[src/rtl/vga_timing_core.sv]
// vga_timing_core: parametrised VGA raster engine. A clock divider produces a
// one-cycle pixel enable; stage-0 h/v counters generate coordinates and sync
// decode, which then travel through a PIX_LAT+1 deep alignment pipeline so that
// HS/VS/BLANK_N line up with the RGB sampled from the external renderer.
module vga_timing_core #(
  parameter int H_ACTIVE = 640,
  parameter int H_FP     = 16,
  parameter int H_SYNC   = 96,
  parameter int H_BP     = 48,
  parameter int V_ACTIVE = 480,
  parameter int V_FP     = 10,
  parameter int V_SYNC   = 2,
  parameter int V_BP     = 33,
  parameter int HS_POL   = 0,
  parameter int VS_POL   = 0,
  parameter int CLK_DIV  = 2,
  parameter int PIX_LAT  = 1,
  parameter int CNT_W    = 10
) (
  input  logic             clk,
  input  logic             reset,
  input  logic [23:0]      pixel_rgb,
  output logic [CNT_W-1:0] x,
  output logic [CNT_W-1:0] y,
  output logic             pixel_req,
  output logic             pix_tick,
  output logic             line_start,
  output logic             frame_start,
  output logic             VGA_CLK,
  output logic             VGA_HS,
  output logic             VGA_VS,
  output logic             VGA_BLANK_N,
  output logic [7:0]       VGA_R,
  output logic [7:0]       VGA_G,
  output logic [7:0]       VGA_B
);

  localparam int H_TOTAL = H_ACTIVE + H_FP + H_SYNC + H_BP;
  localparam int V_TOTAL = V_ACTIVE + V_FP + V_SYNC + V_BP;

  // Decode thresholds are one bit wider than the counters so that a sync
  // window ending exactly at 2^CNT_W still compares correctly.
  localparam logic [CNT_W:0] H_ACT_C  = (CNT_W+1)'(H_ACTIVE);
  localparam logic [CNT_W:0] H_SBEG_C = (CNT_W+1)'(H_ACTIVE + H_FP);
  localparam logic [CNT_W:0] H_SEND_C = (CNT_W+1)'(H_ACTIVE + H_FP + H_SYNC);
  localparam logic [CNT_W:0] V_ACT_C  = (CNT_W+1)'(V_ACTIVE);
  localparam logic [CNT_W:0] V_SBEG_C = (CNT_W+1)'(V_ACTIVE + V_FP);
  localparam logic [CNT_W:0] V_SEND_C = (CNT_W+1)'(V_ACTIVE + V_FP + V_SYNC);

  localparam logic [CNT_W-1:0] H_LAST = CNT_W'(H_TOTAL - 1);
  localparam logic [CNT_W-1:0] V_LAST = CNT_W'(V_TOTAL - 1);
  localparam logic [3:0]       DIV_LAST = 4'(CLK_DIV - 1);
  localparam logic [4:0]       DIV_HALF = 5'(CLK_DIV / 2);
  localparam logic             HS_ACT = (HS_POL != 0);
  localparam logic             VS_ACT = (VS_POL != 0);

  // Pipeline word layout: {hs, vs, active}
  localparam int B_HS  = 2;
  localparam int B_VS  = 1;
  localparam int B_ACT = 0;

  logic [3:0]       div_cnt_q, div_cnt_d;
  logic             vga_clk_q, vga_clk_d;
  logic [CNT_W-1:0] h_q, h_d, v_q, v_d;
  logic [CNT_W:0]   h_ext, v_ext;
  logic [2:0]       stage0;
  logic [2:0]       align;
  logic [2:0]       pipe_src [PIX_LAT+1];
  logic [2:0]       pipe_d   [PIX_LAT+1];
  logic [2:0]       pipe_q   [PIX_LAT+1];
  logic [23:0]      rgb_d, rgb_q;

  // Pixel enable is suppressed while reset is held so no stray line/frame
  // pulses reach the renderer during reset.
  assign pix_tick    = !reset && (div_cnt_q == DIV_LAST);
  assign line_start  = pix_tick && (h_q == '0);
  assign frame_start = pix_tick && (h_q == '0) && (v_q == '0);

  // Divider, divided DAC clock and stage-0 raster counters
  always_comb begin
    div_cnt_d = (div_cnt_q == DIV_LAST) ? 4'd0 : div_cnt_q + 4'd1;
    vga_clk_d = ({1'b0, div_cnt_q} + 5'd1) > DIV_HALF;
    h_d = h_q;
    v_d = v_q;
    if (pix_tick) begin
      if (h_q == H_LAST) begin
        h_d = '0;
        v_d = (v_q == V_LAST) ? '0 : v_q + 1'b1;
      end else begin
        h_d = h_q + 1'b1;
      end
    end
  end

  // Stage 0: decode position into {hs, vs, active}
  always_comb begin
    h_ext = {1'b0, h_q};
    v_ext = {1'b0, v_q};
    stage0        = '0;
    stage0[B_ACT] = (h_ext < H_ACT_C) && (v_ext < V_ACT_C);
    stage0[B_HS]  = (h_ext >= H_SBEG_C) && (h_ext < H_SEND_C);
    stage0[B_VS]  = (v_ext >= V_SBEG_C) && (v_ext < V_SEND_C);
  end

  // Stages 1..PIX_LAT+1: alignment shift register and RGB capture; the word
  // entering the last stage is the one whose pixel_rgb arrives on this tick
  always_comb begin
    pipe_src[0] = stage0;
    for (int i = 1; i <= PIX_LAT; i++) pipe_src[i] = pipe_q[i-1];
    for (int i = 0; i <= PIX_LAT; i++) pipe_d[i] = pix_tick ? pipe_src[i] : pipe_q[i];
    align = pipe_src[PIX_LAT];
    rgb_d = rgb_q;
    if (pix_tick) rgb_d = align[B_ACT] ? pixel_rgb : 24'h000000;
  end

  // State registers; reset flushes the pipeline to blank, inactive sync
  always_ff @(posedge clk) begin
    if (reset) begin
      div_cnt_q <= '0;
      vga_clk_q <= 1'b0;
      h_q       <= '0;
      v_q       <= '0;
      rgb_q     <= '0;
      for (int i = 0; i <= PIX_LAT; i++) pipe_q[i] <= '0;
    end else begin
      div_cnt_q <= div_cnt_d;
      vga_clk_q <= vga_clk_d;
      h_q       <= h_d;
      v_q       <= v_d;
      rgb_q     <= rgb_d;
      for (int i = 0; i <= PIX_LAT; i++) pipe_q[i] <= pipe_d[i];
    end
  end

  assign x           = h_q;
  assign y           = v_q;
  assign pixel_req   = stage0[B_ACT];
  assign VGA_CLK     = vga_clk_q;
  assign VGA_HS      = pipe_q[PIX_LAT][B_HS] ? HS_ACT : !HS_ACT;
  assign VGA_VS      = pipe_q[PIX_LAT][B_VS] ? VS_ACT : !VS_ACT;
  assign VGA_BLANK_N = pipe_q[PIX_LAT][B_ACT];
  assign VGA_R       = rgb_q[23:16];
  assign VGA_G       = rgb_q[15:8];
  assign VGA_B       = rgb_q[7:0];

endmodule
[config.mk]
export PLATFORM = ihp-sg13g2
export DESIGN_NAME = vga_timing_core
export DESIGN_NICKNAME = d
export VERILOG_FILES = /design/src/rtl/vga_timing_core.sv
export SDC_FILE = /design/constraint.sdc
export NUM_CORES = 1
export LEC_CHECK = 0
export BUFFER_PORTS_ARGS = -buffer_cell sg13g2_buf_2
export CAP_MARGIN = 20
export CORE_ASPECT_RATIO = 1.1
export CORE_MARGIN = 30
export CORE_UTILIZATION = 53
export DETAILED_ROUTE_END_ITERATION = 7
export GPL_ROUTABILITY_DRIVEN = 1
export GPL_TIMING_DRIVEN = 0
export PLACE_DENSITY = 0.82
export SLEW_MARGIN = 20
export SYNTH_ARGS = -nofsm -noshare
export SYNTH_HDL_FRONTEND = slang
export SYNTH_SLANG_ARGS = --single-unit
[constraint.sdc]
create_clock -name clk -period 1.3 [get_ports clk]
set_input_delay 0.13 -clock clk [delete_from_list [all_inputs] [get_ports clk]]
set_output_delay 0.13 -clock clk [all_outputs]
set_load 0.005 [all_outputs]
## Word level (Yosys, flattened, before mapping)

Memory sizes are Yosys's and may differ from the RTL's.
Index checks and enable logic that the tools add are counted.

| operators by class | value |
|---|---|
| add/subtract/negate cells | 4 |
| $lt $le $gt $ge | 7 |
| equality and inequality tests | 3 |
| multiplexer cells | 12 |
| bitwise gates (word level) | 2 |
| reductions and logical operators | 11 |

Operators by type and width:

| cell | count |
|---|---|
| 2-to-1 mux 24 bit | 1 |
| adder 10 x 1 -> 10 bit, second input constant | 2 |
| equality test 10 bit, second input constant | 2 |
| zero test 10 bit | 2 |
| < comparator 10 bit, second input constant | 2 |
| < comparator 10 x 9 -> 1 bit, second input constant | 2 |
| 2-to-1 mux 10 bit | 2 |
| 2-to-1 mux 3 bit | 4 |
| greater-or-equal comparator 10 bit, second input constant | 1 |
| greater-or-equal comparator 10 x 9 -> 1 bit, second input constant | 1 |
| logical AND 1 bit | 6 |
| adder 4 x 1 -> 5 bit, second input constant | 1 |
| greater-than comparator 5 x 1 -> 1 bit, second input constant | 1 |
| 2-to-1 mux 1 bit | 5 |
| adder 4 x 1 -> 4 bit, second input constant | 1 |
| equality test 4 x 1 -> 1 bit, second input constant | 1 |
| OR 1 bit | 2 |
| AND reduction 2 bit | 1 |
| OR reduction 2 bit | 1 |
| zero test 1 bit | 1 |

| word-level totals | value |
|---|---|
| register bits | 49 |
| memory bits (writable) | 6 |
| input bits | 26 |
| output and inout port bits | 52 |
| logic and storage cells | 45 |
| memories kept | 1 |

Memory list:

| name | depth | bits a word | rd ports | clocked after Yosys merged registers in | wr ports | line | text |
|---|---|---|---|---|---|---|---|
| pipe_q | 2 | 3 | 2 | 0 | 2 | 70 | `logic [2:0] pipe_q [PIX_LAT+1];` |

## Logic depth before layout (Yosys ltp)

Gate-level depths: netlist of run 1.

| logic depth | value |
|---|---|
| depth after elaboration | 4 |
| depth in mapped cells | 7 |
| depth with buffers taken out | 5 |

## Worst setup path after synthesis of run 1

No wires, ideal clock.

| timing path | value |
|---|---|
| path type | register -> register |
| start | register h_q[4], in the netlist x[4] |
| end | register v_q[4], in the netlist y[4] |
| library setup time | 124 ps |
| arrival | 982 ps |
| data required time | 1,176 ps |
| slack | 195 ps |
| stages on the path, launching flop included | 7 |
| path buffers | 1 |
| clock period less this slack | 1,105 ps |
| cell sequence | dfrbpq_1 -> nand3_1 -> or3_1 -> buf_4 -> nor4_1 -> xnor2_1 -> nor2_1 |

| on the way | value |
|---|---|
| longest elaborated chain between the ends | 2 |

RTL lines:

| item | line | text |
|---|---|---|
| start, declared | 64 | `logic [CNT_W-1:0] h_q, h_d, v_q, v_d;` |
| start signal, assigned | 121 | `h_q <= '0;` |
| start signal, assigned | 128 | `h_q <= h_d;` |
| equality test 10 bit | 86 | `if (h_q == H_LAST) begin` |
| AND reduction 2 bit (no source line) | n/a |  |
| end signal, assigned | 129 | `v_q <= v_d;` |
| end, declared | 64 |  |

No other way between the ends.
A chain may end at the register's enable or synchronous reset.

## Worst setup path after layout of run 1

| timing path | value |
|---|---|
| start | register div_cnt_q[3] |
| end | output frame_start |

| on the way | value |
|---|---|
| longest elaborated chain between the ends | 4 |

RTL lines:

| item | line | text |
|---|---|---|
| start, declared | 62 | `logic [3:0] div_cnt_q, div_cnt_d;` |
| start signal, assigned | 126 | `div_cnt_q <= div_cnt_d;` |
| equality test 4 x 1 -> 1 bit | 75 | `assign pix_tick = !reset && (div_cnt_q == DIV_LAST);` |
| logical AND 1 bit | 75 |  |
| logical AND 1 bit (2 in a row) | 77 | `assign frame_start = pix_tick && (h_q == '0) && (v_q == '0);` |
| end, declared | 28 | `output logic frame_start,` |

No other way between the ends.

==> metrics.md, run 1 <==
| Metric | Value |
|---|---|
| Power Density | 507 nW/um^2 |
| Gpl congestion | 0.551 |
| P_sw | 0.000483 W |
| First-pass GRT wire length | 15100 um |
| Max Buffers Root-to-Sink | 2 |
| Clock tree from TritonCTS | done |
| Total GRT Usage | under 10% |
| Synth unique cells | 29 |
| Vias in the first global route | roughly 2.2k |
| Chip width | between 100 and 150 um |
| Critical Path End Type | primary output |
| Clock transition at path regs | 60 ps |
| Root Buffer Master | buf_4 |
| Critical setup path kind | register to primary output |
| Clock Power Share | about a fifth |
| Syn Area/Cell | between 15 and 20 um^2 |
| Ys Warns | 1 |
| Slowest CP cell | dfrbpq_2 |
| Hold Crit Class | input pin to register |
| Max Slew Vio Count | 0 |
| Largest net degree at the start of global routing | 9 |
| Crit path largest cell delay | 200 ps |
| Minimum clock period | around 1300 ps |
| DP Wirelength | 8150 um |
| Critical Path, Cell by Cell | or3_2 -> nor3_2 -> and4_1 -> and4_1 -> buf_2 |
| Gr ovfl total | 0 |
| Sequential area share after synthesis | about 58% |
| Critical Path Start Type | register |
| Final hold vios | 0 |
| CTS Sinks | 55 |
| Dominant cell type by area after synthesis | dfrbpq_1 |
| Metal4 routed WL | roughly 280 um |
| Total Die Area | 23700 um^2 |
| Cell depth of the worst setup path | 5 |
| Slew of the pin with the lowest slew margin | 290 ps |
| Hold-critical path endpoint | rgb_q[6]$_SDFFE_PP0P_ |
| Worst r2r dst | rgb_q[19]$_SDFFE_PP0P_ |
| Cell depth of the worst flop-to-flop path | 9 |
| Clock skew | slightly above 8 ps |
| Final-report setup violation count | 1 |
| Failing checks | setup timing |
| Tapcells | 0 |
| Yosys top cell area share | between 50 and 60% |
| Final wirelength | between 10000 and 15000 um |
| Max-fanout violation count | 0 |
| TritonCTS buffer count | 9 |
| Sw Share | between 15 and 20% |
| Status | finished with violations |
| Share of post-route cells with drive strength above 1 | 30.0% |
| Total number of vias | around 2.3k |
| RSZ-0062 raised after global routing | true |
| Top_reg_cell synth | dfrbpq_1 |
| WP data arrival | 1170 ps |
| Placed Cells | 394 |
| Delay-heaviest family, CP | simple AND/OR/NAND/NOR gates |
| WP data required | around 1200 ps |
| WL Metal3 | between 5000 and 6000 um |
| Number of cell rows | 25 |
| Fmax | 767 MHz |
| Largest cells by area after synthesis | dfrbpq_1 58%, a22oi_1 5.6%, xnor2_1 3.7% |
| Slack of the critical path | -3.95 ps |
| Seq pwr share | between 70% and 80% |
| Final setup TNS | -3.95 ps |
| Post-Syn Area | between 4000 and 5000 um^2 |
| Initial antenna violation count | 0 |
| Fin crit share | 100% |
| Core ar. | 8390 um^2 |
| Multi-input gate area | about 1700 um^2 |
| Metal2 Wirelength | between 5000 and 6000 um |
| Crit path buffers/inverters | 1 |
| Pre-Repair DR Iteration Count | 4 |
| Hold Crit Depth | 3 |
| Initial Util | a little under three fifths |
| R2R setup slack | around 30 ps |
| Relative slew margins | between 80% and 90% |
| Internal | roughly 0.0027 W |
| Post-DRT Antenna Nets | 0 |
| WL per Instance | 25.2 um |
| Drt drc | 0 |
| Die H | between 150 and 200 um |
| Fill cell count | 373 |
| H-tree levels | 3 |
| Max_cap viols | 0 |
| Gate power share | ~6.5% |
| Final Net Count | 451 |
| Layout Area Growth over Synthesis | 33.8% |
| Leak | roughly 170 nW |
| VDD IR max | 0.00811 V |
| Ant diodes | 0 |
| Worst Path Max Fanout | 3 |
| Finished Layout Cells | 424 |
| DR iter-0 viols | approximately 180 |
| IO Pins | 78 |
| CP dominant cell by count | and4_1 |
| Port Buf Inserts | 77 |
| Reg2reg start | div_cnt_q[3]$_SDFF_PP0_ |
| Cells after Synth | 252 |
| FF/Latch Area | 2700 um^2 |
| Hold Crit Start | pixel_rgb[6] |
| Most common cell in the netlist | dfrbpq_1 |
| Skew-Pair Late Insertion Delay | 240 ps |
| #FFs+latches synth | 55 |
| Synth top cells by count | 55 x dfrbpq_1, 29 x inv_1, 24 x a22oi_1 |
| Vias/cell | 5.36 |
[power by group through the flow]
stage,logic (W),registers (W),clock network [W]
finish,0.000205,0.00235,0.000610
global route,0.000225,0.00235,0.000673
CTS,0.000187,0.00235,0.000621
detailed placement,0.000173,0.00238,0
global placement,0.000163,0.00238,0
floorplan,0.0000894,0.00238,0
[cell type report]
type,instances,share of cell area [%]
plain buffers,11,2.41
clock buffers,9,2.09
clock inverters,1,0.0873
inverters,29,2.56
multi-input cells,156,27.0
flip-flops and latches,55,43.3
tie cells,55,6.40
repair buffers,108,16.1
[tightest hold or removal path, delay by kind of cell]
family          cells  cell delay (ps)
buf+inv             2               90
compound gates      1               60
[through the flow]
step	total power (W)	utilization, %	instance area [um^2]	worst slack [ps]	hold WS (ps)
final	0.00316	74.3	6240	-3.95	72.5
after global routing	0.00324	74.3	6240	-68.9	53.6
after CTS	0.00316	72.4	6070	-27.5	63.5
after detailed placement	0.00255	69.5	5830	-160	282
after global placement	0.00254	68.5	5750	48.6	280
after floorplan	0.00247	-	5050	195	241
[metal layers]
metal	vias to the layer above	track usage [%]	part of all wire, %
Metal5	-	0	0
Metal2	1014	13.7	50
Metal1	1201	-	-
Metal4	0	0	2.6
Metal3	57	10.0	48
[worst max path at each step]
stage          slack, ps                    start                 to
6_report              -4  div_cnt_q[3]$_SDFF_PP0_        frame_start
5_1_grt              -70  div_cnt_q[2]$_SDFF_PP0_        frame_start
4_1_cts              -30  div_cnt_q[1]$_SDFF_PP0_        frame_start
3_5_place_dp        -160  div_cnt_q[1]$_SDFF_PP0_  y[5]$_SDFFE_PP0P_
3_3_place_gp          50        x[4]$_SDFFE_PP0P_  y[9]$_SDFFE_PP0P_
2_1_floorplan        190        x[4]$_SDFFE_PP0P_  y[4]$_SDFFE_PP0P_
[cell families after synthesis]
family,share of synthesized area [%]
buffers and inverters,6.50
xor gates and xnor gates,6.54
AOI/OAI and AO/OA,8.00
and+or+nand+nor,21.0
other,0.156
DFF,57.8
[sequential cells by signal (all words and copies together) (netlist names)]
| name | cells |
|---|---|
| rgb_q | 24 |
| x | 10 |
| y | 10 |
| pipe_q | 6 |
| div_cnt_q | 4 |
| VGA_CLK | 1 |
[what timing repair did]
action                     4_1_cts  5_1_grt
hold buffers                     0        0
pin swaps                        3       11
setup endpoints to repair       29       27
cloned                           0        0
resized for setup               11       16
setup buffers                   11        9
[cells in the final DEF (no fill, tap or decap), drive strengths merged]
master  synthesis  final
nor4           12     12
and3            1      1
o21ai           3      3
a21o            1      1
tiehi           1     55
or3             2      2
a21oi           8      8
or4             2      2
and2            5      5
nand4           8      8
xor2            9      9
nand2          20     20
nand3           8      8
and4            2      2
xnor2          12     12
buf            11    128
dfrbpq         55     55
nand2b          1      1
nor2           25     25
inv            29     30
nor3           13     13
a22oi          24     24
Power figures use the tool's default switching activity.
==> inputs of run 2 (changes only) <==
--- a/config.mk
+++ b/config.mk
@@ -5,15 +5,15 @@
 export SDC_FILE = /design/constraint.sdc
 export NUM_CORES = 1
 export LEC_CHECK = 0
+export ABC_AREA = 1
 export BUFFER_PORTS_ARGS = -buffer_cell sg13g2_buf_2
-export CAP_MARGIN = 20
 export CORE_ASPECT_RATIO = 1.1
 export CORE_MARGIN = 30
-export CORE_UTILIZATION = 53
+export CORE_UTILIZATION = 52
 export DETAILED_ROUTE_END_ITERATION = 7
 export GPL_ROUTABILITY_DRIVEN = 1
 export GPL_TIMING_DRIVEN = 0
-export PLACE_DENSITY = 0.82
+export PLACE_DENSITY = 0.86
 export SLEW_MARGIN = 20
 export SYNTH_ARGS = -nofsm -noshare
 export SYNTH_HDL_FRONTEND = slang
==> run 2 against run 1 <==
  * The run now ends clean
  * Critical path depth down 1
  * Clock skew down 2.5 ps
  * Clock power down 2%
  * Register-to-register slack better by 70 ps
  * Worst setup slack better by 52 ps
  * Worst hold slack better by 15 ps
  * Area after synthesis down 3.7%
  * Highest routed layer unchanged
==> metrics.md, run 2 <==
| Metric | Value |
|---|---|
| Status | finished clean |
| Total power | 0.00317 W (+0.27%) |
| WP data arrival | 1120 ps (-50 ps) |
| Xor and xnor area share after synthesis | 0.323% (-6.2 points) |
| Number of cell rows | 25 (unchanged) |
| DP Wirelength | 8490 um (+4.1%) |
| Critical setup path kind | register to primary output |
| Post-synthesis simple-gate area fraction | 22.2% (+1.2 points) |
| Vias/cell | 5.45 (+1.6%) |
| Slew of the pin with the lowest slew margin | 294 ps (+4.21 ps) |
| Fmax | 798 MHz (+4.1%) |
| Die H | 157 um (-0.56%) |
| Dominant cell type by area after synthesis | dfrbpq_1 |
| DR iter-0 viols | 164 (-6.8%) |
| Post-DRT Antenna Nets | 0 (unchanged) |
| Final hold vios | 0 (unchanged) |
| WP data required | 1170 ps (about the same) |
| Fin crit share | 96.3% (-4.0 points) |
| Ys Warns | 1 (unchanged) |
| Syn Area/Cell | 16.6 um^2 (-10%) |
| Relative slew margins | 88.3% (-0.17 points) |
| Final-report setup violation count | 0 (-1) |
| Power Density | 541 nW/um^2 (+6.7%) |
| Critical Path Start Type | register |
| Yosys top cell area share | 60.0% (+2.2 points) |
| Drt drc | 0 (unchanged) |
| Hold Crit Start | pixel_rgb[20] |
| Final instance area | 5860 um^2 (-6.0%) |
| Post-Place Cell Area | 5620 um^2 (-3.6%) |
| Commonest non-fill, non-tap cell in the layout | buf_2 |
| Hold_buf cts | 0 (unchanged) |
| Sequential area share after synthesis | 60.0% (+2.2 points) |
| Most flop-heavy register | rgb_q |
| Max Slew Vio Count | 0 (unchanged) |
| Commonest cells after routing, fill and taps aside | 80 x buf_2, 55 x dfrbpq_1, 55 x tiehi, 47 x nor2_1, 30 x inv_1 |
| Core ar. | 8350 um^2 (-0.54%) |
| #FFs+latches synth | 55 (unchanged) |
| Largest family of logic cells by synthesized area | simple AND/OR/NAND/NOR gates |
| Leak | 184 nW (+8.7%) |
| CTS Sinks | 55 (unchanged) |
| Max FFs per register | 24 (unchanged) |
| Pre-Repair DR Iteration Count | 4 (unchanged) |
| Total Die Area | 23400 um^2 (-1.1%) |
| TritonCTS buffer count | 9 (unchanged) |
| Critical Path End Type | primary output |
| Slack of the critical path | 47.6 ps (+51.5 ps) |
| Layout Area Growth over Synthesis | 30.5% |
| Chip width | 149 um (-0.54%) |
| Reg2reg start | div_cnt_q[0]$_SDFF_PP0_ |
| FF/Latch Area | 2690 um^2 (-0.34%) |
| Gpl congestion | 0.521 (-5.4%) |
| Synth unique cells | 25 (-14%) |
| RSZ-0062 raised after global routing | true |
| Max Buffers Root-to-Sink | 2 (unchanged) |
| Port Buf Inserts | 76 (-1.3%) |
| Clock tree from TritonCTS | done |
| First-pass GRT wire length | 15200 um (+0.28%) |
| WL per Instance | 24.8 um (-1.4%) |
| Synth top cells by count | 55 x dfrbpq_1, 48 x nor2_1, 29 x inv_1 |
| Compound-cell area share of the yosys netlist | 11.6% (+3.6 points) |
| Top_reg_cell synth | dfrbpq_1 |
| Cells after Synth | 270 (+7.1%) |
| Largest net degree at the start of global routing | 9 (unchanged) |
| Post-Syn Area | 4490 um^2 (-3.7%) |
| Root Buffer Master | buf_4 |
| Worst Path Max Fanout | 5 (+2) |
| Finished Layout Cells | 426 (+0.47%) |
| IO Pins | 78 (unchanged) |
| Most common cell in the netlist | dfrbpq_1 |
| Multi-input gate area | 1550 um^2 (-7.8%) |
| Fill cell count | 405 (+8.6%) |
| Tapcells | 0 (unchanged) |
| Minimum clock period | 1250 ps (-51.5 ps) |
| Clock skew | 5.83 ps (-2.46 ps) |
| Worst Setup SP | x[9]$_SDFFE_PP0P_ |
| Placed Cells | 407 (+3.3%) |
| Mux cell area share after synthesis | 0% (unchanged) |
| Hold Crit Class | input pin to register |
| Max_cap viols | 0 (unchanged) |
| Total GRT Usage | 5.97% (+0.15 points) |
| Final Net Count | 453 (+0.44%) |
| Ant diodes | 0 (unchanged) |
| Max-fanout violation count | 0 (unchanged) |
| H-tree levels | 3 (unchanged) |
| Vias in the first global route | 2203 (-2.0%) |
| Gr ovfl total | 0 (unchanged) |
| Pre-CTS setup slack | -172 ps (-12.7 ps) |
| Total number of vias | 2320 (+2.1%) |
| Share of post-route cells with drive strength above 1 | 24.6% (-5.3 points) |
| Initial Util | 53.8% (-1.7 points) |
| Final wirelength | 10600 um (-0.94%) |
| Skew-Pair Late Insertion Delay | 230 ps (about the same) |
| VDD IR max | 0.00817 V (+0.72%) |
| Clock transition at path regs | 50 ps (about the same) |
| Largest cells by area after synthesis | dfrbpq_1 60%, nor2_1 7.8%, a22oi_1 6.3% |
| Final setup TNS | 0 ps (+3.95 ps) |
| Initial antenna violation count | 0 (unchanged) |
## run 2: cell count changes after synthesis, moves of 6 or more
cell     before  now
xor2_1        9    0
nor2_1       23   48
nand4_1       8    2
nand2_1      20   26
o21ai_1       3   11
xnor2_1      12    1
a21oi_1       8   14
## run 2: path summary, 6_finish.rpt
path	cells after the start	to	slack, ps
max	4	frame_start	50
min	3	rgb_q[20]$_SDFFE_PP0P_	90
min reg2reg	2	pipe_q[0][5]$_SDFFE_PP0P_	300
max reg2reg	8	rgb_q[10]$_SDFFE_PP0P_	100
## run 2: layout make-up
type	count	share of cell area [%]
timing repair buffer	92	14.1
clock buffer	9	2.23
tie	55	6.81
multi-input combinational	174	26.5
inverter	31	2.94
clock inverter	1	0.0929
buffer	9	1.42
sequential	55	46.0
## run 2: kinds of logic after synthesis
kind of cell	Yosys count
buffers and inverters	40
and+or+nand+nor	121
AOI/OAI and AO/OA	52
xor gates and xnor gates	1
DFF	55
other	1
## run 2: per-stage QoR
stage / util [%] / hold slack [ps]
after floorplan: - / 253
after global placement: 66.8 / 273
after detailed placement: 67.4 / 289
after CTS: 69.6 / 74.7
after global routing: 70.2 / 72.6
final: 70.2 / 87.4
## run 2: routing by layer
layer	routed length, um	GRT usage, %
Metal4	333	0
Metal5	0	0
Metal2	6230	17.3
Metal3	4010	7.73
## run 2: worst max-delay path: stages (launching register included)
cell      delay [ps]
dfrbpq_1         230
nor4_1           180
nand4_1          220
nor4_2           140
buf_2            120
## run 2: where the power goes
group	internal (W)	switching, W	total, W
Clock	0.000258	0.000341	0.000599
Sequential	0.00233	0.0000186	0.00235
Combinational	0.0000813	0.000139	0.000220
Total	0.00267	0.000498	0.00317
## run 2: repair_timing
item,CTS,global route
gates cloned,0,0
pin swaps,3,3
setup endpoints to repair,18,27
setup buffers,7,2
endpoints found under the hold margin,0,0
resized for setup,0,5
==> inputs of run 3 (changes only) <==
--- a/config.mk
+++ b/config.mk
@@ -5,15 +5,17 @@
 export SDC_FILE = /design/constraint.sdc
 export NUM_CORES = 1
 export LEC_CHECK = 0
-export ABC_AREA = 1
+export ABC_AREA = 0
 export BUFFER_PORTS_ARGS = -buffer_cell sg13g2_buf_2
+export CELL_PAD_IN_SITES_DETAIL_PLACEMENT = 1
+export CELL_PAD_IN_SITES_GLOBAL_PLACEMENT = 1
 export CORE_ASPECT_RATIO = 1.1
 export CORE_MARGIN = 30
-export CORE_UTILIZATION = 52
+export CORE_UTILIZATION = 42
 export DETAILED_ROUTE_END_ITERATION = 7
 export GPL_ROUTABILITY_DRIVEN = 1
 export GPL_TIMING_DRIVEN = 0
-export PLACE_DENSITY = 0.86
+export PLACE_DENSITY_LB_ADDON = 0.1
 export SLEW_MARGIN = 20
 export SYNTH_ARGS = -nofsm -noshare
 export SYNTH_HDL_FRONTEND = slang
==> run 3 against run 2 <==
  * The run now ends with setup timing unresolved
  * Register-to-register slack lost 140 ps
  * Worst setup slack got worse by 83 ps
  * Clock-buffer cell count stayed put
  * Core utilization down 12 points
  * Fmax down 6.2%
  * Critical endpoint is now VGA_CLK$_SDFF_PP0_
  * Highest routed layer unchanged
==> metrics.md, run 3 (synthesis results as in run 1) <==
| Metric | Value |
|---|---|
| Failing checks | setup timing |
| Commonest non-fill, non-tap cell in the layout | buf_2 |
| Slack of the critical path | -35.6 ps (-83.2 ps) |
| Power Density | 503 nW/um^2 (-7.0%) |
| Leak | 271 nW (+47%) |
| Final Net Count | 467 (+3.1%) |
| Total number of vias | 2339 (+0.82%) |
| Slew of the pin with the lowest slew margin | 259 ps (-34.6 ps) |
| Die H | 170 um (+8.3%) |
| Sw Share | 15.6% (-0.099 points) |
| Max Slew Vio Count | 0 (unchanged) |
| P_sw | 0.000499 W (+0.16%) |
| VDD IR max | 0.00507 V (-38%) |
| Critical Path End Type | register |
| Initial Util | 42.6% (-11 points) |
| Gr ovfl total | 0 (unchanged) |
| Post-Place Cell Area | 5830 um^2 (+3.7%) |
| Critical Path Start Type | register |
| Max FFs per register | 24 (unchanged) |
| Clock Power Share | 19.2% (+0.3 points) |
| FF/Latch Area | 2710 um^2 (+0.40%) |
| Max-fanout violation count | 0 (unchanged) |
| DP Wirelength | 8980 um (+5.8%) |
| Commonest cells after routing, fill and taps aside | 83 x buf_2, 55 x tiehi, 49 x dfrbpq_1, 40 x buf_1, 29 x inv_1 |
| Final design utilization | 58.0% (-12 points) |
| Max_cap viols | 0 (unchanged) |
| DR iter-0 viols | 104 (-37%) |
| Layout Area Growth over Synthesis | 36.3% |
| IO Pins | 78 (unchanged) |
| Minimum clock period | 1340 ps (+83.2 ps) |
| Fmax | 749 MHz (-6.2%) |
| Max Used Layer | Metal4 |
| WP data required | 1410 ps (+240 ps) |
| Skew-Pair Late Insertion Delay | 230 ps (about the same) |
| Number of cell rows | 29 (+16%) |
| Vias/cell | 5.32 (-2.4%) |
| Port Buf Inserts | 77 (+1.3%) |
| Max Buffers Root-to-Sink | 2 (unchanged) |
| Total Die Area | 27400 um^2 (+17%) |
| Most flop-heavy register | rgb_q |
| Status | finished with violations |
| Hold Crit Class | input pin to register |
| H-tree levels | 3 (unchanged) |
| Fin crit share | 103% (+6.4 points) |
| Share of post-route cells with drive strength above 1 | 28.9% (+4.2 points) |
| Internal | 0.00270 W (+0.91%) |
| Seq pwr share | 73.5% (-0.7 points) |
| Post-DRT Antenna Nets | 0 (unchanged) |
| Vias in the first global route | 2429 (+10%) |
| Metal2 Wirelength | 6480 um (+4.1%) |
| Drt drc | 0 (unchanged) |
| WP data arrival | 1450 ps (+330 ps) |
| WL Metal3 | 5000 um (+25%) |
| Hold_buf cts | 0 (unchanged) |
| TritonCTS buffer count | 9 (unchanged) |
| Fill cell count | 759 (+87%) |
| Gpl congestion | 0.540 (+3.5%) |
| First-pass GRT wire length | 17200 um (+13%) |
| Chip width | 160 um (+8.0%) |
| Clock transition at path regs | 50 ps (about the same) |
| Worst Path Max Fanout | 3 (-2) |
| Root Buffer Master | buf_4 |
| Tapcells | 0 (unchanged) |
| Core ar. | 10900 um^2 (+31%) |
| RSZ-0062 raised after global routing | true |
| Clock tree from TritonCTS | done |
| Clock skew | 3.67 ps (-2.17 ps) |
| Total GRT Usage | 5.71% (-0.26 points) |
| Critical setup path kind | register to register |
| Final hold vios | 0 (unchanged) |
| Metal4 routed WL | 319 um (-4.2%) |
| Gate power share | 7.4% (+0.5 points) |
| WL per Instance | 26.8 um (+8.1%) |
| Final-report setup violation count | 1 (+1) |
| CTS Sinks | 55 (unchanged) |
| Pre-Repair DR Iteration Count | 4 (unchanged) |
| Ant diodes | 0 (unchanged) |
| Initial antenna violation count | 0 (unchanged) |
| Relative slew margins | 89.7% (+1.4 points) |
| Multi-input gate area | 1690 um^2 (+8.9%) |
| Final instance area | 6350 um^2 (+8.4%) |
| Largest net degree at the start of global routing | 9 (unchanged) |
| Final wirelength | 11800 um (+12%) |
-- run 3: changes by cell type in the layout (fill, tap and decap cells not counted), sizes merged, moves of 3 or more --
cell	previous run	this run
nand2b	5	1
nor2b	5	0
and2	2	5
nor2	51	25
xor2	0	9
xnor2	1	12
buf	110	144
nand2	30	20
o21ai	11	3
nor4	3	12
nand4	2	8
a21oi	14	8
-- run 3: power groups by stage --
stage | Clock [W] | Combinational [W] | Sequential (W)
floorplan | 0 | 0.0000894 | 0.00238
global placement | 0 | 0.000167 | 0.00238
detailed placement | 0 | 0.000177 | 0.00238
CTS | 0.000639 | 0.000195 | 0.00235
global route | 0.000694 | 0.000263 | 0.00235
finish | 0.000612 | 0.000236 | 0.00235
-- run 3: per-layer routing --
layer	global-route usage, %	vias up
Metal1	-	1231
Metal2	14.9	1066
Metal3	8.73	42
Metal4	0	0
Metal5	0	-
-- run 3: through the flow --
stage               setup TNS (ps)  power [W]  hold WS (ps)  cells  setup slack (ps)
CTS                          -73.7    0.00318          58.4    419             -50.9
detailed placement           -3150    0.00256           285    394              -189
global placement                 0    0.00255           283    383              3.76
finish                       -35.6    0.00320          74.7    440             -35.6
global route                  -378    0.00331          36.6    440              -109
floorplan                        0    0.00247           241    306               195
-- run 3: timing repair --
item / CTS / global route
setup endpoints to repair: 30 / 31
resized for setup: 12 / 16
setup buffers: 15 / 22
pin swaps: 4 / 13
-- run 3: critical path, cell delays in order (launching register included) --
cell and delay [ps]:
dfrbpq_2 190, buf_2 80, nor3_2 130, buf_1 100
buf_1 80, buf_1 80, buf_1 70, buf_1 70
buf_1 70, buf_1 60, buf_1 70, buf_1 60
buf_1 80, a21oi_2 60
-- run 3: final cells by class --
| type | instances | area share [%] |
|---|---|---|
| Clock buffer | 9 | 2.06 |
| Sequential cell | 55 | 42.6 |
| Clock inverter | 1 | 0.0857 |
| Buffer | 11 | 2.51 |
| Tie cell | 55 | 6.28 |
| Timing Repair Buffer | 124 | 17.4 |
| Inverter | 29 | 2.51 |
| Multi-Input combinational cell | 156 | 26.6 |
-- run 3: path summary, 6_finish.rpt --
| path | start | to | slack (ps) | depth (start not counted) |
|---|---|---|---|---|
| worst max-delay path | div_cnt_q[3]$_SDFF_PP0_ | VGA_CLK$_SDFF_PP0_ | -40 | 13 |
| worst min-delay path | pixel_rgb[11] | rgb_q[11]$_SDFFE_PP0P_ | 70 | 3 |
| worst max register to register | div_cnt_q[3]$_SDFF_PP0_ | VGA_CLK$_SDFF_PP0_ | -40 | 13 |
| worst min register to register | pipe_q[0][2]$_SDFFE_PP0P_ | pipe_q[0][5]$_SDFFE_PP0P_ | 290 | 2 |
